===== src/rtl/seg_pkg.sv =====
// Shared definitions for the seven-segment display stages.
package seg_pkg;

    // All segments off (active-low).
    localparam logic [6:0] SEG_OFF = 7'b1111111;

    // Active-low hex glyphs, bit6 = a ... bit0 = g.
    localparam logic [6:0] HEX7 [16] = '{
        7'b0000001, 7'b1001111, 7'b0010010, 7'b0000110,
        7'b1001100, 7'b0100100, 7'b0100000, 7'b0001111,
        7'b0000000, 7'b0000100, 7'b0001000, 7'b1100000,
        7'b0110001, 7'b1000010, 7'b0110000, 7'b0111000
    };

    typedef enum logic [1:0] {
        IDLE,
        BLANK,
        SHOW
    } state_e;

endpackage


===== src/rtl/hex7_dec.sv =====
// Nibble to active-low seven-segment glyph.
module hex7_dec
    import seg_pkg::*;
(
    input  logic [3:0] nib,
    output logic [6:0] seg
);

    // Pure table lookup.
    always_comb begin
        seg = HEX7[nib];
    end

endmodule


===== src/rtl/lfsr_seg_scan.sv =====
// Byte history display: keeps the last DEPTH accepted bytes and scans them
// as hex digits over 2*DEPTH multiplexed digits, with one dark cycle per slot.
module lfsr_seg_scan
    import seg_pkg::*;
#(
    parameter int unsigned DIV_W = 16,
    parameter int unsigned DEPTH = 4
) (
    input  logic                 clk,
    input  logic                 ret,
    input  logic                 in_valid,
    input  logic [7:0]           in_data,
    output logic                 in_ready,
    input  logic                 hold,
    output logic [6:0]           seg,
    output logic [2*DEPTH-1:0]   an,
    output logic                 dp
);

    localparam int unsigned NDIG  = 2 * DEPTH;
    localparam int unsigned IDX_W = (NDIG > 1) ? $clog2(NDIG) : 1;
    localparam int unsigned CNT_W = $clog2(DEPTH + 1);

    state_e             state_q, state_d;
    logic [DIV_W-1:0]   pre_q, pre_d;
    logic [IDX_W-1:0]   idx_q, idx_d;
    logic [CNT_W-1:0]   cnt_q, cnt_d;
    logic [7:0]         hist_q [DEPTH];
    logic [7:0]         hist_d [DEPTH];
    logic [6:0]         seg_d;
    logic [NDIG-1:0]    an_d;
    logic               dp_d;

    logic               accept;
    logic [3:0]         nib_arr [NDIG];
    logic [3:0]         cur_nib;
    logic [6:0]         cur_glyph;
    logic               digit_ok;

    assign in_ready = ret & ~hold;
    assign accept   = in_valid & in_ready;

    // History shift and fill count; oldest byte falls off the end.
    always_comb begin
        hist_d = hist_q;
        cnt_d  = cnt_q;
        if (accept) begin
            hist_d[0] = in_data;
            for (int i = 1; i < DEPTH; i++) begin
                hist_d[i] = hist_q[i-1];
            end
            if (cnt_q != CNT_W'(DEPTH)) begin
                cnt_d = cnt_q + CNT_W'(1);
            end
        end
    end

    // Scan FSM: BLANK is the pre == 0 cycle of every slot.
    always_comb begin
        state_d = state_q;
        pre_d   = pre_q;
        idx_d   = idx_q;
        unique case (state_q)
            IDLE: begin
                pre_d = '0;
                idx_d = '0;
                if (accept) begin
                    state_d = BLANK;
                end
            end
            BLANK: begin
                pre_d   = pre_q + DIV_W'(1);
                state_d = SHOW;
            end
            SHOW: begin
                pre_d = pre_q + DIV_W'(1);
                if (pre_d == '0) begin
                    state_d = BLANK;
                    idx_d   = (idx_q == IDX_W'(NDIG - 1)) ? '0 : idx_q + IDX_W'(1);
                end
            end
            default: state_d = IDLE;
        endcase
    end

    // Digits in scan order: even digit = low nibble, odd digit = high nibble.
    always_comb begin
        for (int i = 0; i < DEPTH; i++) begin
            nib_arr[2*i]   = hist_d[i][3:0];
            nib_arr[2*i+1] = hist_d[i][7:4];
        end
    end

    assign cur_nib  = nib_arr[idx_d];
    assign digit_ok = (int'(idx_d) / 2) < int'(cnt_d);

    hex7_dec u_hex7_dec (
        .nib (cur_nib),
        .seg (cur_glyph)
    );

    // Output values computed from next state so the flops track state in-cycle.
    always_comb begin
        seg_d = SEG_OFF;
        an_d  = '1;
        dp_d  = 1'b1;
        if (state_d == SHOW) begin
            seg_d = cur_glyph;
            if (digit_ok) begin
                an_d = ~({{(NDIG-1){1'b0}}, 1'b1} << idx_d);
            end
            dp_d = ~((idx_d == '0) & hold);
        end
    end

    // State, history and output registers with synchronous reset.
    always_ff @(posedge clk) begin
        if (!ret) begin
            state_q <= IDLE;
            pre_q   <= '0;
            idx_q   <= '0;
            cnt_q   <= '0;
            for (int i = 0; i < DEPTH; i++) begin
                hist_q[i] <= '0;
            end
            seg     <= SEG_OFF;
            an      <= '1;
            dp      <= 1'b1;
        end else begin
            state_q <= state_d;
            pre_q   <= pre_d;
            idx_q   <= idx_d;
            cnt_q   <= cnt_d;
            hist_q  <= hist_d;
            seg     <= seg_d;
            an      <= an_d;
            dp      <= dp_d;
        end
    end

endmodule


===== config.mk =====
export PLATFORM = asap7
export DESIGN_NAME = lfsr_seg_scan
export DESIGN_NICKNAME = d
export VERILOG_FILES = /design/src/rtl/seg_pkg.sv /design/src/rtl/hex7_dec.sv /design/src/rtl/lfsr_seg_scan.sv
export SDC_FILE = /design/constraint.sdc
export NUM_CORES = 1
export LEC_CHECK = 0
export BUFFER_PORTS_ARGS = -buffer_cell BUFx2_ASAP7_75t_R
export CAP_MARGIN = 0
export CELL_PAD_IN_SITES_DETAIL_PLACEMENT = 0
export CELL_PAD_IN_SITES_GLOBAL_PLACEMENT = 2
export CORE_MARGIN = 1.5
export CORE_UTILIZATION = 40
export CORNER = TC
export CTS_CLUSTER_SIZE = 16
export DETAILED_ROUTE_END_ITERATION = 7
export PLACE_DENSITY = 0.82
export SLEW_MARGIN = 20
export SYNTH_ARGS = -nofsm -noshare
export SYNTH_HDL_FRONTEND = slang
export SYNTH_SLANG_ARGS = --single-unit

===== constraint.sdc =====
# times in ps, capacitances in fF
create_clock -name clk -period 490 [get_ports clk]
set_clock_uncertainty 10 [all_clocks]
set_input_delay 98 -clock clk [delete_from_list [all_inputs] [get_ports clk]]
set_output_delay 98 -clock clk [all_outputs]
set_load 5 [all_outputs]

==> metrics.md, run 1 <==
| Metric | Value |
|---|---|
| Syn-to-layout area delta | 9.59% |
| Avg Inst Size Synth | 0.130 sq um |
| Worst path bufs/invs | 0 |
| Arrival @ worst endpoint | 514 ps |
| Pin count of the biggest net entering global routing | 43 |
| Commonest non-fill, non-tap cell in the layout | DFFHQNx1 |
| Final ANT Viol Nets | 0 |
| Post-CTS setup buffers | 0 |
| First-pass GRT wire length | 1730 um |
| Worst Hold Depth | 1 |
| DP Wirelength | 791 um |
| Asr flop ratio synth | 0 |
| Worst-Skew Late Latency | around 65 ps |
| I/O Buffers | 28 |
| Final worst setup slack | 23.5 ps |
| CTS tree | built |
| Fillcell total | 701 |
| Final period utilization | 0.952 |
| Std-Cell Rows | 43 |
| DRC viols | 0 |
| Bufs on Longest Clock Path | 2 |
| Top-area cell type share of the netlist area | 0.367 |
| WP data required | ~540 ps |
| Worst Setup SP | pre_q[8] |
| Clk slew on worst S/H paths | 22 ps |
| Sequential share of the synthesized area | 0.367 |
| Hold_buf cts | 0 |
| Synth area leaders | DFFHQNx1 (37%), AND2x2 (7.5%), AOI21x1 (4.5%), OR3x1 (4.4%), AO21x1 (4.0%) |
| N_diodes | 0 |
| CP Class | reg -> reg |
| Crit path max-delay family | simple AND/OR/NAND/NOR gates |
| Initial DRC Count | around 120 |
| Yosys top cell by area | DFFHQNx1 |
| H-tree depth | 3 |
| Gr usage total | 0.0592 |
| First-pass DRT Iterations | 3 |
| Die width | ~15 um |
| Flops & latches, synth | 72 |
| Nets | 486 |
| Startpoint types | register |
| Worst Min Path Start | hist_q[17] |
| Final Critical Period | between 400 and 500 ps |
| WP depth | 9 |
| Grt ovf | 0 |
| Cts repair resizes | 0 |
| Peak VDD IR | approximately 1.7 mV |
| Reg2reg start | pre_q[8] |
| Critical Path, Cell by Cell | OR4x1 > OR3x1 > OA21x2 > AND2x2 > AO32x1 > OA33x2 > AND2x4 > OA211x2 > OR3x2 |
| DR WL/cell | 1.88 um |
| Die area | about 220 sq um |
| Gpl congestion | ~0.53 |
| TritonCTS Sinks | 72 |
| Boundary Pins | 29 |
| Crit. End Element | register |
| Max Slew Vio Count | 0 |
| Vias in the first global route | 3566 |
| Setup_tns | 0 ps |
| Outcome | finished, final reports clean |
| Power per cell area | 5760 mW/mm^2 |
| Setup Viol. Count Final | 0 |
| R2r worst-path depth | 9 |
| Max Fanout on Critical Path | 9 |
| DP Worst Slack | 23.4 ps |
| Worst path slowest cell | DFFHQNx1 |
| Root Driver | BUFx4 |
| Relative slew slack | 0.687 |
| Netlist cell types | 44 |
| Vias per cell | ~7 |
| Worst hold path type | reg -> reg |
| Initial core utilization | 0.413 |
| Die Span Y | 15.0 um |
| Slew @ Worst Pin | about 100 ps |
| CTS buffer count | 9 |
| Core ar. | around 140 sq um |
| Largest stage delay on the critical path | about 64 ps |
| Primary FF master, synth | DFFHQNx1 |
| Commonest non-fill, non-tap cells in the layout | DFFHQNx1 (72), AND2x2 (49), INVx1 (36) |
| Mapped Area | 57.2 sq um |
| Peak Freq | 2140 MHz |
| WL final | 1060 um |
| Syn_nets | 453 |
| Layout cell share with drive strength beyond 1 | 0.367 |
| P_leak | 58.6 nW |
| RSZ-0062 raised after global routing | no |
| Total power | between 0.3 and 0.4 mW |
| Final hold violation count | 0 |
| Via count | between 3000 and 4000 |
| Cells after synthesis | 441 |
| Warnings, synthesis | 1 |
| Max-Cap Viols | 0 |
-- report_power, final --
group | internal, mW | switching, mW | total, mW
Clock | 0.0621 | 0.0602 | 0.122
Sequential | 0.182 | 0.00339 | 0.185
Combinational | 0.0231 | 0.0308 | 0.0540
Total | 0.267 | 0.0944 | 0.361
-- registers in the layout, indices dropped and copies added (netlist names) --
signal and count:
hist_q 32, pre_q 16, an 8, seg 7, cnt_q 3, idx_q 3
state_q 2, dp 1
-- worst reg2reg max path: stages, from the launching register on --
cell      delay, ps
DFFHQNx1         64
OR4x1            54
OR3x1            54
OA21x2           48
AND2x2           42
AO32x1           35
OA33x2           56
AND2x4           30
OA211x2          32
OR3x2            35
-- layer usage --
| metal | share of wire | up-vias | routed length (um) | GRT usage |
|---|---|---|---|---|
| M3 | 0.47 | 155 | 495 | 0.109 |
| M4 | 0.061 | 26 | 65 | 0.0179 |
| M6 | 0 | 0 | 0 | 0 |
| M2 | 0.45 | 2141 | 479 | 0.145 |
| M5 | 0.022 | 0 | 23 | 0.0171 |
| M1 | - | 1604 | - | - |
| M7 | 0 | - | 0 | 0 |
-- path summary, 6_finish.rpt --
check | to | slack [ps]
worst max-delay path | seg[3] | 23
worst min-delay path | hist_q[9] | 51
worst max register to register | seg[3] | 23
worst min register to register | hist_q[9] | 51
-- stage by stage --
step	instance area (sq um)	cells	utilization	hold WS [ps]
floorplan	57.2	441	-	49.4
detailed placement	60.9	549	0.440	51.3
global placement	60.9	549	0.440	50.7
CTS	62.7	565	0.452	51.2
global route	62.7	565	0.452	52.0
finish	62.7	565	0.452	51.2
-- kinds of logic (layout without fill, tap and decap cells) --
group                      Yosys count  in the layout  synth area share
and+or+nand+nor                    191            191             0.310
AOI/OAI and AO/OA                  107            107             0.225
DFF                                 72             72             0.367
buffers and inverters               62            100            0.0739
xor gates and xnor gates             6              6            0.0171
adders and majority gates            3              3           0.00714
-- cell usage after synthesis (2+ instances only) --
master,number
DFFHQNx1,72
AND2x2,49
INVx1,36
OR3x1,29
AO21x1,26
AND3x1,25
NAND2x1,25
AOI21x1,22
NOR2x1,21
OA211x2,14
BUFx2,13
OR2x2,13
OA21x2,11
AND4x1,9
AO221x1,8
BUFx6f,8
OAI21x1,8
AOI221x1,4
NAND3x1,4
NOR3x1,4
AO33x2,3
BUFx4f,3
OA33x2,3
OR4x1,3
OR5x1,3
XOR2x2,3
AOI211x1,2
MAJx2,2
OR3x2,2
XNOR2x2,2
-- area by class of cell --
class	count	area, sq um	area share
multi-input cells	307	32.0	0.510
well taps	86	2.51	0.0400
repair buffers	48	3.85	0.0614
flip-flops and latches	72	21.0	0.335
inverters	36	1.57	0.0251
clock buffers	15	1.71	0.0272
clock inverters	1	0.0729	0.00116
Note: power is estimated with default switching activity, not from simulation.
==> run 2: changes to the inputs <==
--- a/config.mk
+++ b/config.mk
@@ -9,12 +9,13 @@
 export CAP_MARGIN = 0
 export CELL_PAD_IN_SITES_DETAIL_PLACEMENT = 0
 export CELL_PAD_IN_SITES_GLOBAL_PLACEMENT = 2
+export CORE_ASPECT_RATIO = 0.9
 export CORE_MARGIN = 1.5
 export CORE_UTILIZATION = 40
 export CORNER = TC
 export CTS_CLUSTER_SIZE = 16
 export DETAILED_ROUTE_END_ITERATION = 7
-export PLACE_DENSITY = 0.82
+export PLACE_DENSITY = 0.87
 export SLEW_MARGIN = 20
 export SYNTH_ARGS = -nofsm -noshare
 export SYNTH_HDL_FRONTEND = slang
==> constraint.sdc (replaced) <==
# times in ps, capacitances in fF
create_clock -name clk -period 460 [get_ports clk]
set_clock_uncertainty 10 [all_clocks]
set_input_delay 92 -clock clk [delete_from_list [all_inputs] [get_ports clk]]
set_output_delay 92 -clock clk [all_outputs]
set_load 5 [all_outputs]
==> metrics.md, run 2 (synthesis results as in run 1) <==
| Metric | Value |
|---|---|
| Outcome | finished, final reports clean |
| RR Endpoint | seg[3] |
| Nets | 495 (+1.9%) |
| H-tree depth | 3 (unchanged) |
| Final Critical Period | 447 ps (-19.7 ps) |
| Gpl congestion | 0.548 (+3.0%) |
| Peak VDD IR | 1.89 mV (+13%) |
| WP data required | 511 ps (-27 ps) |
| Top Registers | hist_q: 32 flops, pre_q: 16 flops, an: 8 flops |
| Gr usage total | 0.0600 (+0.000863) |
| Setup_tns | 0 ps (unchanged) |
| TritonCTS Sinks | 72 (unchanged) |
| Boundary Pins | 29 (unchanged) |
| Largest register by flop count | hist_q |
| Final period utilization | 0.971 (+0.0192) |
| Reg2reg start | pre_q[2] |
| First-pass GRT wire length | 1760 um (+1.7%) |
| CTS tree | built |
| Arrival @ worst endpoint | 498 ps (-17 ps) |
| Die area | 224 sq um (about the same) |
| Vias in the first global route | 3605 (+1.1%) |
| Commonest non-fill, non-tap cells in the layout | DFFHQNx1 (72), AND2x2 (49), INVx1 (36) |
| Cts repair resizes | 0 (unchanged) |
| Initial DRC Count | 125 (+2.5%) |
| Area of the multi-input gates | 32.0 sq um (unchanged) |
| FF+latch area | 21.0 sq um (unchanged) |
| Crit. End Element | register |
| First-pass DRT Iterations | 4 (+1) |
| Initial core utilization | 0.411 (-0.00216) |
| Grt ovf | 0 (unchanged) |
| Reg2reg setup slack | 13 ps (-10 ps) |
| Startpoint types | register |
| Worst Hold Depth | 2 (+1) |
| Commonest non-fill, non-tap cell in the layout | DFFHQNx1 |
| Vias per cell | 6.95 (about the same) |
| Clk slew on worst S/H paths | 23 ps (about the same) |
| Power per cell area | 6030 mW/mm^2 (+4.6%) |
| Final ANT Viol Nets | 0 (unchanged) |
| Max reg flops | 32 (unchanged) |
| P_leak | 60.6 nW (+3.3%) |
| DP Worst Slack | 6.18 ps (-17.2 ps) |
| Worst Min Path Start | in_data[2] |
| DRC viols | 0 (unchanged) |
| I/O Buffers | 28 (unchanged) |
| Bufs on Longest Clock Path | 2 (unchanged) |
| Finished Layout Cells | 570 (+0.88%) |
| CP Class | reg -> reg |
| Fillcell total | 710 (+1.3%) |
| Std-Cell Rows | 41 (-4.7%) |
| RSZ-0062 raised after global routing | no |
| Worst hold path type | in -> reg |
| Die width | 15.6 um (+4.3%) |
| Layout cell share with drive strength beyond 1 | 0.379 (+0.0117) |
| Hold_buf cts | 0 (unchanged) |
| Worst Hold End | hist_q[26] |
| Max Slew Vio Count | 0 (unchanged) |
| Relative slew slack | 0.744 (+0.0566) |
| Via count | 3959 (+0.84%) |
| Cells after DPL | 554 (+0.91%) |
| Final hold violation count | 0 (unchanged) |
| Syn-to-layout area delta | 10.8% |
| WL final | 1070 um (+0.94%) |
| DP Wirelength | 805 um (+1.8%) |
| Post-CTS setup buffers | 0 (unchanged) |
| Setup Viol. Count Final | 0 (unchanged) |
| Root Driver | BUFx4 |
| Core ar. | 139 sq um (+0.53%) |
| Die Span Y | 14.3 um (-4.1%) |
| Final worst setup slack | 13.2 ps (-10.3 ps) |
| Slew @ Worst Pin | 81.9 ps (-18.1 ps) |
| Peak Freq | 2240 MHz (+4.4%) |
| R2r worst-path depth | 11 (+2) |
| Max Fanout on Critical Path | 8 (-1) |
| Worst-Skew Late Latency | 64 ps (about the same) |
| Pin count of the biggest net entering global routing | 42 (-2.3%) |
| DR WL/cell | 1.88 um (about the same) |
| CTS buffer count | 9 (unchanged) |
| N_diodes | 0 (unchanged) |
| Max-Cap Viols | 0 (unchanged) |
-- run 2: cell types whose count changed in the layout (fill, tap and decap cells not counted), sizes merged --
cell and change:
BUF +6, INV +3
-- run 2: area by class of cell --
| type | instances | area share |
|---|---|---|
| inverter | 36 | 0.0249 |
| sequential | 72 | 0.331 |
| tap | 82 | 0.0377 |
| timing repair buffer | 57 | 0.0741 |
| clock inverter | 4 | 0.00460 |
| clock buffer | 12 | 0.0228 |
| multi-input combinational | 307 | 0.505 |
-- run 2: worst max path at each step --
stage | startpoint | to | slack (ps) | cells after the start
after floorplan | ret | seg[3] | 2 | 11
after global placement | in_valid | seg[6] | 13 | 10
after detailed placement | in_valid | seg[3] | 6 | 10
after CTS | pre_q[2] | seg[6] | 15 | 11
after global routing | pre_q[2] | seg[6] | 3 | 11
final | pre_q[2] | seg[3] | 13 | 11
-- run 2: worst max-delay path: stages (launching register included) --
cell,delay (ps)
DFFHQNx1,61
OR4x2,50
BUFx3,25
NOR3x1,15
BUFx3,27
AO221x1,43
OA22x2,44
NAND3x1,14
AO33x2,57
AND2x4,27
OA211x2,32
OR3x2,34
-- run 2: power by group --
group	switching [mW]	internal [mW]	total, mW
registers	0.00369	0.193	0.197
logic	0.0328	0.0248	0.0576
clock network	0.0667	0.0606	0.127
total	0.103	0.279	0.382
-- run 2: stage by stage --
| stage | hold WS [ps] | area [sq um] | total power [mW] | utilization |
|---|---|---|---|---|
| floorplan | 49.4 | 57.2 | 0.256 | - |
| global placement | 50.7 | 61.6 | 0.263 | 0.442 |
| detailed placement | 51.6 | 61.6 | 0.263 | 0.442 |
| CTS | 47.2 | 63.4 | 0.385 | 0.455 |
| global route | 45.1 | 63.4 | 0.394 | 0.455 |
| finish | 50.4 | 63.4 | 0.382 | 0.455 |
-- run 2: metal layers --
layer / vias up / wire length (um) / GRT usage
M7: - / 0 / 0
M6: 0 / 0 / 0
M5: 0 / 14 / 0.0126
M4: 17 / 89 / 0.0241
M3: 182 / 482 / 0.105
M2: 2137 / 487 / 0.153
M1: 1623 / - / -
==> run 3: changes to the inputs <==
--- a/config.mk
+++ b/config.mk
@@ -13,9 +13,12 @@
 export CORE_MARGIN = 1.5
 export CORE_UTILIZATION = 40
 export CORNER = TC
+export CTS_CLUSTER_DIAMETER = 30
 export CTS_CLUSTER_SIZE = 16
 export DETAILED_ROUTE_END_ITERATION = 7
+export GPL_TIMING_DRIVEN = 0
 export PLACE_DENSITY = 0.87
+export REMOVE_ABC_BUFFERS = 1
 export SLEW_MARGIN = 20
 export SYNTH_ARGS = -nofsm -noshare
 export SYNTH_HDL_FRONTEND = slang
==> metrics.md, run 3 (synthesis results as in run 1) <==
| Metric | Value |
|---|---|
| Worst Min Path Start | in_data[3] |
| CTS buffer count | 9 (unchanged) |
| I/O Buffers | 28 (unchanged) |
| Worst Hold End | hist_q[27] |
| Slew @ Worst Pin | 124 ps (+41.7 ps) |
| RSZ-0062 raised after global routing | no |
| Gpl congestion | 0.544 (-0.71%) |
| Die Span Y | 14.3 um (unchanged) |
| Worst path slowest cell | OR4x2 |
| Cell mode on critical path | OR3x2 |
| Syn-to-layout area delta | 11.9% |
| Initial DRC Count | 101 (-19%) |
| Cells after DPL | 528 (-4.7%) |
| Peak VDD IR | 2.06 mV (+9.1%) |
| N_diodes | 0 (unchanged) |
| Peak Freq | 2220 MHz (-0.84%) |
| Initial core utilization | 0.411 (unchanged) |
| Setup_tns | 0 ps (unchanged) |
| Commonest non-fill, non-tap cell in the layout | DFFHQNx1 |
| Via count | 4003 (+1.1%) |
| Largest register by flop count | hist_q |
| P_leak | 61.7 nW (+1.8%) |
| Final worst setup slack | 9.42 ps (-3.78 ps) |
| Fillcell total | 721 (+1.5%) |
| Boundary Pins | 29 (unchanged) |
| Die area | 224 sq um (unchanged) |
| Setup Viol. Count Final | 0 (unchanged) |
| Arrival @ worst endpoint | 499 ps (+2 ps) |
| CP Class | reg -> reg |
| Outcome | finished, final reports clean |
| Max reg flops | 32 (unchanged) |
| R2r worst-path depth | 10 (-1) |
| Max Fanout on Critical Path | 7 (-1) |
| Vias per cell | 7.11 (+2.4%) |
| First-pass GRT wire length | 1690 um (-4.0%) |
| Top Registers | hist_q: 32 flops, pre_q: 16 flops, an: 8 flops |
| Nets | 489 (-1.2%) |
| FF+latch area | 21.0 sq um (about the same) |
| Area of the multi-input gates | 32.6 sq um (+2.0%) |
| Critical Path, Cell by Cell | OR4x2 > OR3x2 > BUFx3 > OA21x2 > OR3x1 > AO21x1 > AO33x2 > AND2x4 > OA211x2 > OR3x2 |
| CTS tree | built |
| TritonCTS Sinks | 72 (unchanged) |
| Max Slew Vio Count | 0 (unchanged) |
| Reg2reg start | pre_q[2] |
| Finished Layout Cells | 563 (-1.2%) |
| H-tree depth | 3 (unchanged) |
| First-pass DRT Iterations | 4 (unchanged) |
| Final ANT Viol Nets | 0 (unchanged) |
| Reg2reg setup slack | 9 ps (-4 ps) |
| Total power | 0.405 mW (+6.0%) |
| Power per cell area | 6330 mW/mm^2 (+5.0%) |
| Clk slew on worst S/H paths | 23 ps (about the same) |
| Gr usage total | 0.0577 (-0.00229) |
| DRC viols | 0 (unchanged) |
| Final Critical Period | 451 ps (+3.78 ps) |
| Std-Cell Rows | 41 (unchanged) |
| Final Core Density | 0.459 (+0.00450) |
| WL final | 1070 um (-0.75%) |
| Commonest non-fill, non-tap cells in the layout | DFFHQNx1 (71), AND2x2 (48), INVx1 (35) |
| Startpoint types | register |
| RR Endpoint | seg[6] |
| Die width | 15.6 um (unchanged) |
| Bufs on Longest Clock Path | 2 (unchanged) |
| Vias in the first global route | 3546 (-1.6%) |
| Largest stage delay on the critical path | 62 ps (about the same) |
| Layout cell share with drive strength beyond 1 | 0.389 (+0.00968) |
| Core ar. | 139 sq um (unchanged) |
| Worst Hold Depth | 2 (unchanged) |
| Worst hold path type | in -> reg |
| WP data required | 509 ps (-2 ps) |
| DR WL/cell | 1.89 um (+0.49%) |
| Max-Cap Viols | 0 (unchanged) |
| Grt ovf | 0 (unchanged) |
| Final hold violation count | 0 (unchanged) |
| Worst-Skew Late Latency | 65 ps (about the same) |
| DP Worst Slack | -196 ps (-202 ps) |
| Final period utilization | 0.980 (+0.00822) |
| DP Wirelength | 750 um (-6.8%) |
| Root Driver | BUFx4 |
| Relative slew slack | 0.614 (-0.130) |
| Crit. End Element | register |
| Pin count of the biggest net entering global routing | 45 (+7.1%) |
-- run 3: power breakdown --
group	internal (mW)	switching [mW]	leakage (nW)
Combinational	0.0259	0.0321	43.0
Sequential	0.194	0.00478	15.9
Clock	0.0812	0.0675	2.77
-- run 3: what timing repair did --
action / in CTS / in global routing
setup buffers: 12 / 6
resized for setup: 15 / 4
endpoints found under the hold margin: 0 / 0
hold buffers: 0 / 0
pin swaps: 3 / 4
cloned: 0 / 2
setup endpoints to repair: 12 / 5
-- run 3: critical path: cells and delay by family (launching register included) --
| family | cells | cell delay [ps] |
|---|---|---|
| flops | 1 | 61 |
| buf+inv | 1 | 25 |
| simple gates | 5 | 208 |
| compound gates | 4 | 139 |
-- run 3: final cells by class --
type                       instances  share of cell area
clock buffer                      13              0.0294
clock inverter                     2             0.00296
inverter                          36              0.0253
multi-input combinational        309               0.509
sequential                        72               0.328
tap                               82              0.0374
timing repair buffer              49              0.0672
-- run 3: how the worst max path moves through the flow --
stage          startpoint      to  slack (ps)
4_1_cts          pre_q[2]  seg[6]           2
2_1_floorplan         ret  seg[3]         -79
6_report         pre_q[2]  seg[6]           9
3_3_place_gp          ret  seg[6]        -258
3_5_place_dp          ret  seg[6]        -196
5_1_grt          pre_q[2]  seg[6]         0.9
-- run 3: per-layer routing --
metal,GRT usage,vias up,wire (um)
M1,-,1613,-
M2,0.140,2158,457
M3,0.105,210,495
M4,0.0238,22,93
M5,0.0156,0,18
M6,0,0,0
M7,0,-,0
-- run 3: per-stage QoR --
stage / area, sq um / hold slack (ps)
detailed placement: 59.4 / 51.9
global route: 64.0 / 43.8
finish: 64.0 / 49.0
global placement: 59.0 / 52.0
floorplan: 54.5 / 49.4
CTS: 63.1 / 47.4
